## config.mk

```make
export PLATFORM = asap7
export DESIGN_NAME = proc_tx_handshake_flat
export DESIGN_NICKNAME = d
export VERILOG_FILES = /design/src/rtl/proc_tx_handshake_pkg.sv /design/src/rtl/proc_tx_handshake_if.sv /design/src/rtl/proc_sync_fifo.sv /design/src/rtl/proc_tx_handshake.sv /design/src/flat_wrapper.sv
export SDC_FILE = /design/constraint.sdc
export NUM_CORES = 1
export LEC_CHECK = 0
export ABC_CLOCK_PERIOD_IN_PS = 380
export BUFFER_PORTS_ARGS = -buffer_cell BUFx4_ASAP7_75t_R
export CAP_MARGIN = 20
export CORE_MARGIN = 0.75
export CORE_UTILIZATION = 55
export CORNER = TC
export CTS_CLUSTER_DIAMETER = 20
export DETAILED_ROUTE_END_ITERATION = 10
export PLACE_DENSITY = 0.76
export SKIP_LAST_GASP = 1
export SLEW_MARGIN = 10
export SYNTH_ARGS = -nofsm -noshare
export SYNTH_HDL_FRONTEND = slang
export SYNTH_SLANG_ARGS = --single-unit
```

## constraint.sdc

```tcl
# times in ps, capacitances in fF
create_clock -name clk -period 380 [get_ports clk]
set_input_delay 76 -clock clk [delete_from_list [all_inputs] [get_ports clk]]
set_output_delay 76 -clock clk [all_outputs]
set_load 0.5 [all_outputs]
```

## src/rtl/proc_tx_handshake_pkg.sv

```systemverilog
// Shared types and sizing helpers for the processor-side send/ack transmitter.
package proc_hs_pkg;

    typedef enum logic [1:0] {
        IDLE    = 2'd0,
        REQ     = 2'd1,
        RELEASE = 2'd2,
        BACKOFF = 2'd3
    } hs_state_t;

    // Index width for a FIFO of the given depth; the pointers carry one extra wrap bit.
    function automatic int ptr_w(input int depth);
        return (depth > 1) ? $clog2(depth) : 1;
    endfunction

endpackage

```

## src/rtl/proc_tx_handshake_if.sv

```systemverilog
// Processor write port plus peripheral send/ack handshake, bundled for the transmitter.
interface proc_tx_handshake_if #(
    parameter int DATA_W = 16,
    parameter int CNT_W  = 8
);
    logic              wr_en;
    logic [DATA_W-1:0] wr_data;
    logic              full;
    logic              ack;
    logic              send;
    logic [DATA_W-1:0] dado;
    logic              busy;
    logic              timeout_err;
    logic [CNT_W-1:0]  sent_count;

    modport master (
        output wr_en, wr_data, ack,
        input  full, send, dado, busy, timeout_err, sent_count
    );

    modport slave (
        input  wr_en, wr_data, ack,
        output full, send, dado, busy, timeout_err, sent_count
    );
endinterface

```

## src/rtl/proc_sync_fifo.sv

```systemverilog
// Synchronous FIFO with wrap-bit pointers; push and pop may land on the same edge.
module proc_sync_fifo
    import proc_hs_pkg::*;
#(
    parameter int DATA_W = 16,
    parameter int DEPTH  = 4
) (
    input  logic              clk,
    input  logic              rst,
    input  logic              push,
    input  logic              pop,
    input  logic [DATA_W-1:0] din,
    output logic [DATA_W-1:0] head,
    output logic              full,
    output logic              empty
);
    localparam int PTR_W = ptr_w(DEPTH);

    logic [DATA_W-1:0] mem [DEPTH];
    logic [PTR_W:0]    wptr;
    logic [PTR_W:0]    rptr;
    logic              do_push;
    logic              do_pop;

    // A push into a full FIFO is dropped even if a pop frees a slot on the same edge.
    assign do_push = push && !full;
    assign do_pop  = pop && !empty;

    assign empty = (wptr == rptr);
    assign full  = (wptr[PTR_W] != rptr[PTR_W]) &&
                   (wptr[PTR_W-1:0] == rptr[PTR_W-1:0]);
    assign head  = mem[rptr[PTR_W-1:0]];

    always_ff @(posedge clk or negedge rst) begin
        if (!rst) begin
            wptr <= '0;
            rptr <= '0;
        end else begin
            if (do_push) wptr <= wptr + 1'b1;
            if (do_pop)  rptr <= rptr + 1'b1;
        end
    end

    always_ff @(posedge clk) begin
        if (do_push) mem[wptr[PTR_W-1:0]] <= din;
    end

endmodule

```

## src/rtl/proc_tx_handshake.sv

```systemverilog
// Queues processor words and drains them over a 4-phase send/ack handshake with timeout and retry.
module proc_tx_handshake
    import proc_hs_pkg::*;
#(
    parameter int DATA_W    = 16,
    parameter int DEPTH     = 4,
    parameter int TIMEOUT   = 15,
    parameter int MAX_RETRY = 2,
    parameter int CNT_W     = 8
) (
    input logic                clk,
    input logic                rst,
    proc_tx_handshake_if.slave bus
);
    localparam int TMR_W = (TIMEOUT > 1) ? $clog2(TIMEOUT) : 1;
    localparam int RTY_W = (MAX_RETRY > 0) ? $clog2(MAX_RETRY + 1) : 1;
    localparam logic [TMR_W-1:0] T_LAST = TMR_W'(TIMEOUT - 1);
    localparam logic [RTY_W-1:0] R_MAX  = RTY_W'(MAX_RETRY);

    hs_state_t         state;
    logic [TMR_W-1:0]  timer;
    logic [RTY_W-1:0]  retry;
    logic              send_q;
    logic [DATA_W-1:0] dado_q;
    logic              err_q;
    logic [CNT_W-1:0]  cnt_q;

    logic [DATA_W-1:0] head;
    logic              empty;
    logic              full;
    logic              expired;
    logic              pop;

    assign expired = (timer == T_LAST);
    // The head leaves the FIFO only once it is delivered or given up on.
    assign pop = (state == REQ) && (bus.ack || (expired && retry >= R_MAX));

    proc_sync_fifo #(
        .DATA_W (DATA_W),
        .DEPTH  (DEPTH)
    ) u_fifo (
        .clk   (clk),
        .rst   (rst),
        .push  (bus.wr_en),
        .pop   (pop),
        .din   (bus.wr_data),
        .head  (head),
        .full  (full),
        .empty (empty)
    );

    always_ff @(posedge clk or negedge rst) begin
        if (!rst) begin
            state  <= IDLE;
            timer  <= '0;
            retry  <= '0;
            send_q <= 1'b0;
            dado_q <= '0;
            err_q  <= 1'b0;
            cnt_q  <= '0;
        end else begin
            err_q <= 1'b0;
            case (state)
                IDLE: begin
                    if (!empty) begin
                        dado_q <= head;
                        send_q <= 1'b1;
                        timer  <= '0;
                        state  <= REQ;
                    end
                end
                REQ: begin
                    // An ack on the expiry edge still counts as a delivery.
                    if (bus.ack) begin
                        send_q <= 1'b0;
                        cnt_q  <= cnt_q + 1'b1;
                        retry  <= '0;
                        state  <= RELEASE;
                    end else if (expired && retry < R_MAX) begin
                        send_q <= 1'b0;
                        retry  <= retry + 1'b1;
                        state  <= BACKOFF;
                    end else if (expired) begin
                        send_q <= 1'b0;
                        err_q  <= 1'b1;
                        retry  <= '0;
                        state  <= RELEASE;
                    end else begin
                        timer <= timer + 1'b1;
                    end
                end
                RELEASE: begin
                    if (!bus.ack) state <= IDLE;
                end
                BACKOFF: begin
                    send_q <= 1'b1;
                    timer  <= '0;
                    state  <= REQ;
                end
                default: state <= IDLE;
            endcase
        end
    end

    assign bus.full        = full;
    assign bus.send        = send_q;
    assign bus.dado        = dado_q;
    assign bus.busy        = (state != IDLE) || !empty;
    assign bus.timeout_err = err_q;
    assign bus.sent_count  = cnt_q;

endmodule

```

## src/flat_wrapper.sv

```systemverilog
// flat-port wrapper written by rule: the top's interface ports become plain ports
module proc_tx_handshake_flat import proc_hs_pkg::*;
#(
    parameter int DATA_W    = 16,
    parameter int DEPTH     = 4,
    parameter int TIMEOUT   = 15,
    parameter int MAX_RETRY = 2,
    parameter int CNT_W     = 8
)
  (clk, rst, bus_wr_en, bus_wr_data, bus_ack, bus_full, bus_send, bus_dado, bus_busy, bus_timeout_err, bus_sent_count);
  proc_tx_handshake_if #(.DATA_W(DATA_W), .CNT_W(CNT_W)) bus_i ();
  input logic clk;
  input logic rst;
  input wire logic [$bits(bus_i.wr_en)-1:0] bus_wr_en;
  input wire logic [$bits(bus_i.wr_data)-1:0] bus_wr_data;
  input wire logic [$bits(bus_i.ack)-1:0] bus_ack;
  output wire logic [$bits(bus_i.full)-1:0] bus_full;
  output wire logic [$bits(bus_i.send)-1:0] bus_send;
  output wire logic [$bits(bus_i.dado)-1:0] bus_dado;
  output wire logic [$bits(bus_i.busy)-1:0] bus_busy;
  output wire logic [$bits(bus_i.timeout_err)-1:0] bus_timeout_err;
  output wire logic [$bits(bus_i.sent_count)-1:0] bus_sent_count;
  assign bus_i.wr_en = bus_wr_en;
  assign bus_i.wr_data = bus_wr_data;
  assign bus_i.ack = bus_ack;
  assign bus_full = bus_i.full;
  assign bus_send = bus_i.send;
  assign bus_dado = bus_i.dado;
  assign bus_busy = bus_i.busy;
  assign bus_timeout_err = bus_i.timeout_err;
  assign bus_sent_count = bus_i.sent_count;
  proc_tx_handshake #(.DATA_W(DATA_W), .DEPTH(DEPTH), .TIMEOUT(TIMEOUT), .MAX_RETRY(MAX_RETRY), .CNT_W(CNT_W)) u_core (.clk(clk), .rst(rst), .bus(bus_i));
endmodule
```

# Word level (Yosys, flattened, before mapping)
# Memory sizes are Yosys's and may differ from the RTL's. A register that Yosys moved wholly into a read port is not among the register bits.
# Cells that the tools add are included.
totals:
  register_bits: 24
  mem_bits_rw: 64
  input_bits: 20
  output_inout_bits: 28
  memories: 1
mem_list:
  columns: ["memory", "words", "word_bits", "read_ports", "rd_ports_with_merged_regs", "wr", "line_no", "rtl"]
  rows:
  - ["u_core.u_fifo.mem", 4, 16, 1, 1, 1, "proc_sync_fifo.sv:19", "logic [DATA_W-1:0] mem [DEPTH];"]
classes:
  add_sub_neg: 5
  magnitude_cmp: 2
  n_eq_ne: 13
  n_mux: 25
  bitwise_logic: 1
  n_reduce_logical: 21
op_table:
  columns: ["operator", "count"]
  rows:
  - ["$mux 2", 8]
  - ["$mux 4", 4]
  - ["$pmux 4 s3", 1]
  - ["$mux 1", 10]
  - ["$ne 2x2->1 const B", 5]
  - ["$add 8x1->8 const B", 1]
  - ["$pmux 2 s4", 1]
  - ["$add 3x1->3 const B", 2]
  - ["$logic_and 1x1->1", 6]
  - ["$reduce_and 2->1", 3]
  - ["$reduce_and 3->1", 2]
  - ["$reduce_bool 3->1", 2]
  - ["$reduce_and 5->1", 1]
  - ["$add 4x1->4 const B", 1]
  - ["$eq 2x2->1 const B", 2]
  - ["$eq 4x4->1 const B", 1]
  - ["$ne 4x3->1 const B", 1]
  - ["$eq 3x3->1", 1]
  - ["$logic_not 1->1", 3]
  - ["$pmux 1 s3", 1]
  - ["$add 2x1->2 const B", 1]
  - ["$eq 2x1->1 const B", 1]
  - ["$eq 2x2->1", 1]
  - ["$ge 2x2->1 const B", 1]
  - ["6 further kinds", 7]

# Longest topological paths before layout
# Gate-level depths: netlist of run 1.
depth:
  depth_word: 6
  ltp_mapped: 8
  mapped_depth_nobuf: 5

# Modules after synthesis
# From an unflattened synthesis of run 1, not the netlist that was laid out.
hier_totals:
  cells_unflattened: 551
  area_unflattened_um2: 72.783
modules_own_cells:
  columns: ["mod", "n_inst", "cells_each", "area_each_um2", "seq_area_each_um2"]
  rows:
  - ["proc_sync_fifo", 1, 390, 49.339, 20.937]
  - ["proc_tx_handshake", 1, 161, 23.445, 12.889]

# Worst setup path after synthesis of run 1
# OpenSTA, ideal clock, no wires.
synth_timing:
  path_type: "register to register"
  startpoint: "register u_core.u_fifo.wptr[1]"
  endpoint: "memory u_core.u_fifo.mem[3][10]"
  setup_ps: 17.5
  arrival_ps: 261.3
  t_required_ps: 362.5
  path_slack_ps: 101.2
  stages_incl_launch_ff: 8
  path_cell_list: "DFFASRHQNx1 XNOR2x2 AO31x2 OR3x1 BUFx6f BUFx6f NAND2x1 OA21x2"
synth_between:
  elab_chain_len: 6
synth_rtl:
  columns: ["element", "line_no", "rtl"]
  rows:
  - ["start: declaration", "proc_sync_fifo.sv:20", "logic [PTR_W:0] wptr;"]
  - ["start signal: assignment", "proc_sync_fifo.sv:39", "if (do_push) wptr <= wptr + 1'b1;"]
  - ["$eq 2x2->1", "proc_sync_fifo.sv:31", "(wptr[PTR_W-1:0] == rptr[PTR_W-1:0]);"]
  - ["$logic_and 1x1->1", "proc_sync_fifo.sv:30", "assign full = (wptr[PTR_W] != rptr[PTR_W]) &&"]
  - ["$logic_not 1->1", "proc_sync_fifo.sv:26", "assign do_push = push && !full;"]
  - ["$logic_and 1x1->1", "proc_sync_fifo.sv:26", null]
  - ["$mux 1", "proc_sync_fifo.sv:45", "if (do_push) mem[wptr[PTR_W-1:0]] <= din;"]
  - ["$mux 1 (implied by the code)", "proc_sync_fifo.sv:45", null]
  - ["end: declaration", "proc_sync_fifo.sv:19", null]
# Parallel ways exist; a longest one is shown, timed or not.

# Final worst setup path of run 1
layout_timing:
  startpoint: "register u_core.u_fifo.wptr[0]"
  endpoint: "output bus_busy"
layout_between:
  elab_chain_len: 3
layout_rtl:
  columns: ["element", "line_no", "rtl"]
  rows:
  - ["$eq 3x3->1", "proc_sync_fifo.sv:29", "assign empty = (wptr == rptr);"]
  - ["$logic_not 1->1", null, null]
  - ["$logic_or 1x1->1", "proc_tx_handshake.sv:108", "assign bus.busy = (state != IDLE) || !empty;"]
  - ["end: declaration", "flat_wrapper.sv:20", "output wire logic [$bits(bus_i.busy)-1:0] bus_busy;"]
# Every way passes these cells.

==> out/metrics.cfg, run 1 <==
[status]
status=completed

[route]
drtIter0Drc=94
wl_m2_um=482
wire_per_inst_um=1.73
dr.pass1.iters=4
route.vias.total=4482
drcViolationCount=0
ant_nets=0
routed_wl_mm=1.16
wl_m4_um=88
wl_m3_um=565
viasPerCell=6.66

[timing]
worst_slew_pin_slew_ps=150
whs_ps=18.6
min_period_ps=365
slew_headroom=0.533
min_period_over_period=0.961
skew_ps=4.66
final-setup-viol-count=0
clock.fmax_ghz=2.74
hold_viol_final=0
fin_tns_setup_ps=0
finalMaxSlewViolations=0
rsz0062_at_grt=false

[clock_network]
path_clk_slew_ps=30
cts_buffers=9
cts_root_buf=BUFx4
cts_resized=0
cts_buffer_depth=2
clk_latency_ps=67
cts-htree-levels=3
ctsHoldBuffers=0
cts_setup_buffers=0
cts_tree=done
cts.sinks=104

[cells_and_area]
final_cell_mix=NAND2x1, INVx1, OA21x2
antennaDiodeCount=0
final_common_cell=NAND2x1
final_util=0.635
fin_nets=606
drive_gt1_frac=0.325
num-fill-cells=637
syn2layout_area_growth_pct=13.0

[synth]
syn_area_um2=70.2
synth.avg_cell_area_um2=0.138
synth.distinct_cells=31
ys_ff_latch=104
synth_cells=510
seq_area_frac_synth=0.482
yosys_warnings=1

[global_route]
grt.overflow.total=0
grt_pass1_vias=4089
grt_pass1_wl_mm=1.94
grt_max_degree=66
grt_use_total=0.0912

[placement]
gp_congestion=0.573
dpl.hpwl_um=785
io_buffers=47

[floorplanning]
die_w_um=12.8
start_util=0.562
chipHeight_um=12.8
core_um2=125
num_rows=41
ios=48
die_area_um2=164

[critical_path]
path_cells=XNOR2x1 -> NAND3x1 -> OR3x1 -> BUFx4
cp-start-kind=flop
criticalPathCategory=reg2out
cpPeakStageDelay_ps=85
crit_required_ps=304
arrival_ps=289
crit_path_end_kind=primary output
cp_slowest_cell=DFFASRHQNx1
critPathMaxFanout=6

[power_and_ir_drop]
power_leakage_nw=58.5
p_per_area_nw_per_um2=21700
vdd_ir_drop_max_mv=13.2

[job]
max_cap_violations=0

[hold_path]
hold_path_class=in2async

[worst paths after layout]
path | from | end | slack, ps | cells after the start
worst max register to register | u_core.u_fifo.wptr[1] | u_core.u_fifo.mem[2][15] | 49 | 5
worst min-delay path | rst | u_core.bus.sent_count[7] | 19 | 1
worst min register to register | u_core.retry[1] | u_core.retry[1] | 58 | 1
min in group clk | bus_ack | u_core.bus.timeout_err | 34 | 3
max in group asynchronous | rst | u_core.bus.dado[8] | 326 | 1
worst max-delay path | u_core.u_fifo.wptr[0] | bus_busy | 15 | 4
[through the flow]
step / instance area [µm²] / std cells / power (mW) / worst slack (ps)
floorplan: 71.9 / 549 / 1.42 / 101
detailed placement: 77.2 / 657 / 1.54 / 55.2
global placement: 77.2 / 657 / 1.53 / 63.2
global route: 79.3 / 673 / 1.78 / 5.44
CTS: 79.3 / 673 / 1.73 / 15.0
finish: 79.3 / 673 / 1.72 / 14.9
[cell usage after synthesis]
master | number | area share
BUFx2 | 13 | 0.014
OA211x2 | 33 | 0.055
AO221x1 | 1 | 0.0021
XOR2x2 | 2 | 0.0046
BUFx4f | 2 | 0.0033
XNOR2x1 | 1 | 0.0025
AO32x1 | 1 | 0.0017
OR4x1 | 3 | 0.0044
OR3x2 | 2 | 0.0029
AND2x2 | 6 | 0.0075
AO21x1 | 21 | 0.026
DFFASRHQNx1 | 40 | 0.22
NAND3x1 | 2 | 0.0046
OAI21x1 | 4 | 0.0066
TIEHIx1 | 1 | 0.00062
XNOR2x2 | 11 | 0.025
OA21x2 | 66 | 0.096
AO31x2 | 1 | 0.0033
OR2x2 | 2 | 0.0025
AND3x1 | 10 | 0.012
DFFHQNx1 | 64 | 0.27
NOR2x1 | 19 | 0.024
BUFx3 | 6 | 0.0075
BUFx6f | 6 | 0.012
NOR3x1 | 1 | 0.0023
NAND2x1 | 85 | 0.11
AOI21x1 | 4 | 0.0066
OR5x1 | 4 | 0.0066
OR3x1 | 24 | 0.030
OAI22x1 | 1 | 0.0021
INVx1 | 74 | 0.046
[where the power goes]
part / internal [mW] / switching (mW) / total [mW]
logic: 0.458 / 0.363 / 0.821
registers: 0.587 / 0.121 / 0.709
clock network: 0.0852 / 0.107 / 0.193
total: 1.13 / 0.592 / 1.72
[flip-flops by register name (all words and copies together), names as in the netlist]
name / count
u_core.u_fifo.wptr: 3
u_core.state: 2
u_core.bus.sent_count: 8
u_core.bus.dado: 16
u_core.u_fifo.rptr: 3
u_core.u_fifo.mem: 64
u_core.retry: 2
u_core.bus.timeout_err: 1
u_core.bus.send: 1
u_core.timer: 4
[critical path: cells and delay by family (launching register included)]
| family | cells | cell delay [ps] |
|---|---|---|
| buffers and inverters | 1 | 23 |
| xor gates and xnor gates | 1 | 40 |
| DFF | 1 | 85 |
| and+or+nand+nor | 2 | 73 |
[cells by family (layout without fill, tap and decap cells)]
family / Yosys count / in the layout / share of synthesized area
compound gates: 132 / 132 / 0.199
other cells: 1 / 40 / 0.000623
simple gates: 158 / 158 / 0.203
flops: 104 / 104 / 0.482
xor+xnor: 14 / 14 / 0.0322
buf+inv: 101 / 143 / 0.0829
[routing by layer]
layer,vias up,share of wire,GRT usage
M6,0,0,0
M5,0,0.022,0.0204
M4,35,0.076,0.0322
M2,2465,0.42,0.211
M7,-,0,0
M3,213,0.49,0.184
M1,1769,-,-
[area by class of cell]
type / count / area [µm²] / share of cell area
repair buffers: 53 / 5.50 / 0.0693
tie cells: 40 / 1.75 / 0.0221
flip-flops and latches: 104 / 33.8 / 0.426
multi-input cells: 304 / 30.5 / 0.384
clock buffers: 13 / 1.66 / 0.0210
clock inverters: 3 / 0.467 / 0.00588
well taps: 82 / 2.39 / 0.0301
inverters: 74 / 3.24 / 0.0408
Note: power is estimated with default switching activity, not from simulation.
==> run 2, diff against run 1 <==
--- a/config.mk
+++ b/config.mk
@@ -9,12 +9,10 @@
 export BUFFER_PORTS_ARGS = -buffer_cell BUFx4_ASAP7_75t_R
 export CAP_MARGIN = 20
 export CORE_MARGIN = 0.75
-export CORE_UTILIZATION = 55
+export CORE_UTILIZATION = 30
 export CORNER = TC
 export CTS_CLUSTER_DIAMETER = 20
 export DETAILED_ROUTE_END_ITERATION = 10
-export PLACE_DENSITY = 0.76
-export SKIP_LAST_GASP = 1
 export SLEW_MARGIN = 10
 export SYNTH_ARGS = -nofsm -noshare
 export SYNTH_HDL_FRONTEND = slang
==> run 2 against run 1 <==
Die area rose by 72%. Count of clock-buffer cells in the layout shrank 3. Global-route usage shrank 3.7 points. First-iteration DRC count fell by 28%. Non-clock buffer count is 3 higher. Hold slack worse by 3.1 ps. Sequential share of layout area fell by 0.71 points. Largest cell class unchanged.
==> out/metrics.cfg, run 2 (synthesis results as in run 1) <==
[cells_and_area]
num-fill-cells=1094  ; was 637
final_cell_mix=NAND2x1, INVx1, OA21x2  ; unchanged
drive_gt1_frac=0.328  ; was 0.325
fin_nets=609  ; was 606
final_common_cell=NAND2x1  ; unchanged
antennaDiodeCount=0  ; unchanged
final_util=0.349  ; was 0.635
largest_reg_flops=64  ; unchanged
multi_input_area_um2=30.5  ; unchanged
final_cells=706  ; was 673
final_cell_area_um2=80.7  ; was 79.3 µm²
syn2layout_area_growth_pct=14.9  ; was 13.0%
register_area_um2=33.8  ; unchanged

[clock_network]
ctsHoldBuffers=0  ; unchanged
cts_tree=done  ; unchanged
cts_setup_buffers=0  ; unchanged
path_clk_slew_ps=34  ; was 30 ps
cts-htree-levels=3  ; unchanged
cts_buffers=9  ; unchanged
clk_latency_ps=70  ; was 67 ps
cts_buffer_depth=2  ; unchanged
cts.sinks=104  ; unchanged
cts_resized=0  ; unchanged
cts_root_buf=BUFx4  ; unchanged

[route]
ant_nets=0  ; unchanged
drcViolationCount=0  ; unchanged
dr.pass1.iters=3  ; was 4
drtIter0Drc=68  ; was 94
wire_per_inst_um=1.75  ; was 1.73 µm
routed_wl_mm=1.23  ; was 1.16 mm
viasPerCell=6.21  ; was 6.66
route.vias.total=4386  ; was 4,482

[timing]
worst_slew_pin_slew_ps=187  ; was 150 ps
min_period_ps=366  ; was 365 ps
final-setup-viol-count=0  ; unchanged
whs_ps=15.5  ; was 18.6 ps
hold_viol_final=0  ; unchanged
slew_headroom=0.414  ; was 0.533
skew_ps=7.02  ; was 4.66 ps
rsz0062_at_grt=false  ; unchanged
fin_tns_setup_ps=0  ; unchanged
finalMaxSlewViolations=0  ; unchanged
clock.fmax_ghz=2.73  ; was 2.74 GHz
fin_ws_ps=13.9  ; was 14.9 ps
min_period_over_period=0.963  ; was 0.961

[global_route]
busiest_layer=M2  ; unchanged
grt_use_total=0.0546  ; was 0.0912
grt_max_degree=66  ; unchanged
grt_pass1_wl_mm=1.98  ; was 1.94 mm
grt_pass1_vias=4023  ; was 4,089
use_m4=0.0209  ; was 0.0322
grt.overflow.total=0  ; unchanged
use_m2=0.128  ; was 0.211
m3_usage=0.102  ; was 0.184

[hold_path]
hold_path_class=in2async  ; unchanged

[floorplanning]
start_util=0.304  ; was 0.562
die_w_um=16.8  ; was 12.8 µm
num_rows=56  ; was 41
chipHeight_um=16.8  ; was 12.8 µm
core_um2=231  ; was 125 µm²
ios=48  ; unchanged
die_area_um2=282  ; was 164 µm²

[placement]
io_buffers=47  ; unchanged
gp_congestion=0.525  ; was 0.573
dp.cells=690  ; was 657
dpl_worst_slack_ps=61.6  ; was 55.2 ps
dpl.hpwl_um=858  ; was 785 µm
dpl_cell_area_um2=78.3  ; was 77.2 µm²

[critical_path]
criticalPathCategory=reg2out  ; unchanged
crit_path_end_kind=primary output  ; unchanged
cp_top_family=flip-flops  ; unchanged
cp-start-kind=flop  ; unchanged
r2r_slack_ps=56  ; was 49 ps
cp_slowest_cell=DFFASRHQNx1  ; unchanged
path_cells=XNOR2x1 -> NAND3x1 -> OR3x1 -> BUFx4  ; unchanged
crit_required_ps=304  ; about the same
reg2reg_depth=5  ; unchanged
arrival_ps=290  ; was 289 ps
r2r-start=u_core.u_fifo.wptr[1]  ; unchanged
critPathBufInv=1  ; unchanged
worstReg2RegEnd=u_core.u_fifo.mem[1][5]  ; was u_core.u_fifo.mem[2][15]
cpPeakStageDelay_ps=84  ; was 85 ps
critPathMaxFanout=6  ; unchanged

[power_and_ir_drop]
power_mw=1.72  ; about the same
power_leakage_nw=58.7  ; was 58.5 nW
vdd_ir_drop_max_mv=5.24  ; was 13.2 mV
p_per_area_nw_per_um2=21300  ; was 21,700 nW/µm²

[status]
status=completed  ; unchanged

[job]
max_cap_violations=0  ; unchanged

## run 2: changes by cell type in the layout (fill, tap and decap cells not counted), sizes merged
cell | previous run | this run
CKINVDC | 1 | 3
INV | 76 | 77
## run 2: report_power, final
part / internal (mW) / switching (mW)
Sequential: 0.587 / 0.121
Combinational: 0.461 / 0.361
Clock: 0.0640 / 0.121
## run 2: final cells by class
| class | count | area share |
|---|---|---|
| sequential | 104 | 0.419 |
| multi-input combinational | 304 | 0.378 |
| timing repair buffer | 56 | 0.0707 |
| tap | 112 | 0.0405 |
| inverter | 74 | 0.0401 |
| tie | 40 | 0.0217 |
| clock inverter | 6 | 0.0161 |
| clock buffer | 10 | 0.0136 |
## run 2: worst max-delay path by stage
stage	start	endpoint	slack, ps	depth (start not counted)
2_1_floorplan	u_core.u_fifo.wptr[1]	u_core.u_fifo.mem[3][10]	101	7
3_3_place_gp	u_core.u_fifo.wptr[1]	u_core.u_fifo.mem[1][3]	67	5
3_5_place_dp	u_core.u_fifo.wptr[1]	u_core.u_fifo.mem[1][4]	62	5
4_1_cts	u_core.u_fifo.wptr[0]	bus_busy	12	4
5_1_grt	u_core.u_fifo.wptr[0]	bus_busy	0.8	4
6_report	u_core.u_fifo.wptr[0]	bus_busy	14	4
## run 2: routing by layer
layer | up-vias | wire length, µm | share of wire
M6 | 0 | 0 | 0
M3 | 164 | 570 | 0.46
M5 | 0 | 34 | 0.028
M7 | - | 0 | 0
M2 | 2416 | 529 | 0.43
M1 | 1775 | - | -
M4 | 31 | 97 | 0.079
==> run 3, diff against run 2 <==
--- a/config.mk
+++ b/config.mk
@@ -5,13 +5,14 @@
 export SDC_FILE = /design/constraint.sdc
 export NUM_CORES = 1
 export LEC_CHECK = 0
+export ABC_AREA = 1
 export ABC_CLOCK_PERIOD_IN_PS = 380
 export BUFFER_PORTS_ARGS = -buffer_cell BUFx4_ASAP7_75t_R
 export CAP_MARGIN = 20
 export CORE_MARGIN = 0.75
 export CORE_UTILIZATION = 30
 export CORNER = TC
-export CTS_CLUSTER_DIAMETER = 20
+export CTS_CLUSTER_DIAMETER = 15
 export DETAILED_ROUTE_END_ITERATION = 10
 export SLEW_MARGIN = 10
 export SYNTH_ARGS = -nofsm -noshare
==> run 3 against run 2 <==
Combinational power increased by 16%. Clock power rose by 10%. Sequential cell count unchanged. Largest cell class is now multi-input gates.
==> out/metrics.cfg, run 3 <==
[critical_path]
cp-start-kind=flop  ; unchanged
critPathMaxFanout=9  ; was 6
r2r_slack_ps=56  ; about the same
path_cells=XNOR2x1 -> NAND2x2 -> OR3x1 -> BUFx4  ; was XNOR2x1 -> NAND3x1 -> OR3x1 -> BUFx4
arrival_ps=285  ; was 290 ps
cp_slowest_cell=DFFASRHQNx1  ; unchanged
critPathBufInv=1  ; unchanged
crit_path_end_kind=primary output  ; unchanged
r2r-start=u_core.u_fifo.rptr[0]  ; was u_core.u_fifo.wptr[1]
criticalPathCategory=reg2out  ; unchanged
cpPeakStageDelay_ps=96  ; was 84 ps
critPathLaunch=u_core.u_fifo.rptr[0]  ; was u_core.u_fifo.wptr[0]
crit_required_ps=304  ; about the same
cp_top_family=flip-flops  ; unchanged

[synth]
synth-async-reset-ratio=0.385  ; unchanged
ys_ff_latch=104  ; unchanged
synth_compound_area_frac=0.232  ; was 0.199
synthAdderAreaFrac=0  ; unchanged
synth_top_cell_area_share=0.230  ; was 0.266
synthXorXnorAreaFrac=0.0320  ; was 0.0322
yosysMostFrequentCell=INVx1  ; was NAND2x1
synth.distinct_cells=27  ; was 31
synth.avg_cell_area_um2=0.134  ; was 0.138 µm²
syn_area_um2=81.1  ; was 70.2 µm²
synth_area_leader_cell=DFFHQNx1  ; unchanged
synth_ff_type=DFFHQNx1  ; unchanged
seq_area_frac_synth=0.417  ; was 0.482
synth-simple-area-share=0.219  ; was 0.203
synth_cells=604  ; was 510
yosys_warnings=1  ; unchanged
synth_comb_area_leader=compound AO/OA/AOI/OAI gates  ; was simple AND/OR/NAND/NOR gates
synthTopCellsByArea=DFFHQNx1, DFFASRHQNx1, OAI21x1  ; was DFFHQNx1, DFFASRHQNx1, NAND2x1
netlist_top_cells_count=INVx1, OAI21x1, NAND2x1  ; was NAND2x1, INVx1, OA21x2

[clock_network]
cts_resized=0  ; unchanged
cts_buffers=9  ; unchanged
cts_buffer_depth=2  ; unchanged
cts_tree=done  ; unchanged
cts.sinks=104  ; unchanged
cts_root_buf=BUFx4  ; unchanged
cts_setup_buffers=0  ; unchanged
cts-htree-levels=3  ; unchanged
path_clk_slew_ps=32  ; was 34 ps
clk_latency_ps=70  ; about the same
ctsHoldBuffers=0  ; unchanged

[route]
routed_wl_mm=1.54  ; was 1.23 mm
dr.pass1.iters=2  ; was 3
route.vias.total=5058  ; was 4,386
wire_per_inst_um=1.90  ; was 1.75 µm
wl_m3_um=703  ; was 570 µm
wl_m2_um=696  ; was 529 µm
drtIter0Drc=88  ; was 68
wl_m4_um=110  ; was 97 µm
drcViolationCount=0  ; unchanged
viasPerCell=6.25  ; was 6.21
ant_nets=0  ; unchanged

[cells_and_area]
final_common_cell=INVx1  ; was NAND2x1
fin_nets=704  ; was 609
syn2layout_area_growth_pct=13.4  ; was 14.9%
largest_reg_flops=64  ; unchanged
final_cell_mix=INVx1, OAI21x1, NAND2x1  ; was NAND2x1, INVx1, OA21x2
drive_gt1_frac=0.145  ; was 0.328
antennaDiodeCount=0  ; unchanged

[floorplanning]
die_area_um2=322  ; was 282 µm²
core_um2=266  ; was 231 µm²
num_rows=60  ; was 56
die_w_um=17.9  ; was 16.8 µm
chipHeight_um=17.9  ; was 16.8 µm
ios=48  ; unchanged
start_util=0.305  ; was 0.304

[timing]
min_period_ps=361  ; was 366 ps
clock.fmax_ghz=2.77  ; was 2.73 GHz
rsz0062_at_grt=false  ; unchanged
slew_headroom=0.526  ; was 0.414
worst_slew_pin_slew_ps=152  ; was 187 ps
hold_viol_final=0  ; unchanged
final-setup-viol-count=0  ; unchanged
fin_tns_setup_ps=0  ; unchanged
min_period_over_period=0.950  ; was 0.963
finalMaxSlewViolations=0  ; unchanged
skew_ps=6.04  ; was 7.02 ps
whs_ps=16.1  ; was 15.5 ps

[global_route]
grt.overflow.total=0  ; unchanged
grt_use_total=0.0608  ; was 0.0546
grt_max_degree=41  ; was 66
grt_pass1_wl_mm=2.47  ; was 1.98 mm
grt_pass1_vias=4738  ; was 4,023

[power_and_ir_drop]
power_leakage_nw=63.6  ; was 58.7 nW
p_per_area_nw_per_um2=19700  ; was 21,300 nW/µm²
vdd_ir_drop_max_mv=7.36  ; was 5.24 mV

[job]
max_cap_violations=0  ; unchanged

[hold_path]
hold_path_class=in2async  ; unchanged

[placement]
dpl.hpwl_mm=1.06  ; was 858 µm
io_buffers=47  ; unchanged
gp_congestion=0.526  ; was 0.525

[status]
status=completed  ; unchanged

run 3: changes by cell type after synthesis, moves of 6 or more:
cell,change
OAI21x1,+83
OA21x2,-63
INVx1,+35
OA211x2,-33
NAND3x1,+32
AOI21x1,+21
AO22x1,+16
AO21x1,+15
XOR2x2,+12
XNOR2x2,-11
OR3x1,-7
AND2x2,-6
BUFx2,+6
run 3: final timing paths:
check	end	depth (start not counted)
worst max-delay path	bus_busy	4
worst min-delay path	u_core.bus.sent_count[6]	1
worst max register to register	u_core.u_fifo.mem[0][13]	7
worst min register to register	u_core.bus.dado[8]	1
max in group asynchronous	u_core.timer[3]	1
min in group clk	u_core.u_fifo.mem[3][3]	3
run 3: stage by stage:
stage | cell area [µm²] | setup WS [ps] | utilization | std cells | power (mW)
6_report | 91.9 | 19.1 | 0.346 | 809 | 1.81
3_3_place_gp | 89.5 | 65.7 | 0.337 | 793 | 1.63
4_1_cts | 91.9 | 13.7 | 0.346 | 809 | 1.83
5_1_grt | 91.9 | 4.93 | 0.346 | 809 | 1.89
2_1_floorplan | 82.8 | 100 | - | 643 | 1.48
3_5_place_dp | 89.5 | 60.1 | 0.337 | 793 | 1.63
run 3: worst register-to-register path, stage by stage (launching register included):
cell         delay [ps]
DFFASRHQNx1          96
XOR2x2               41
NOR2x1               17
AOI21x1              24
NAND2x1              22
BUFx3                60
OAI21x1              33
NAND2x1              18
run 3: metal layers:
metal,track usage,up-vias,share of wire
M6,0,0,0
M7,0,-,0
M4,0.0157,33,0.072
M3,0.114,193,0.46
M2,0.153,2793,0.45
M5,0.0156,0,0.018
M1,-,2039,-
run 3: final cells by class:
class | instances | area, µm²
flip-flops and latches | 104 | 33.8
multi-input cells | 356 | 39.1
inverters | 110 | 4.83
well taps | 120 | 3.50
clock buffers | 10 | 1.36
tie cells | 40 | 1.75
fillers | 1287 | 174
repair buffers | 63 | 6.49
clock inverters | 6 | 1.06
run 3: cells by family (layout without fill, tap and decap cells):
group | after synthesis | in the layout
flops | 104 | 104
xor+xnor | 16 | 16
simple gates | 172 | 172
buf+inv | 143 | 189
other cells | 1 | 40
compound gates | 168 | 168
run 3: report_power, final:
| part | switching, mW | leakage, nW | total [mW] | internal (mW) |
|---|---|---|---|---|
| sequential | 0.0937 | 21.3 | 0.657 | 0.563 |
| combinational | 0.579 | 39.7 | 0.952 | 0.374 |
| clock | 0.123 | 2.66 | 0.204 | 0.0807 |
| total | 0.796 | 63.6 | 1.81 | 1.02 |
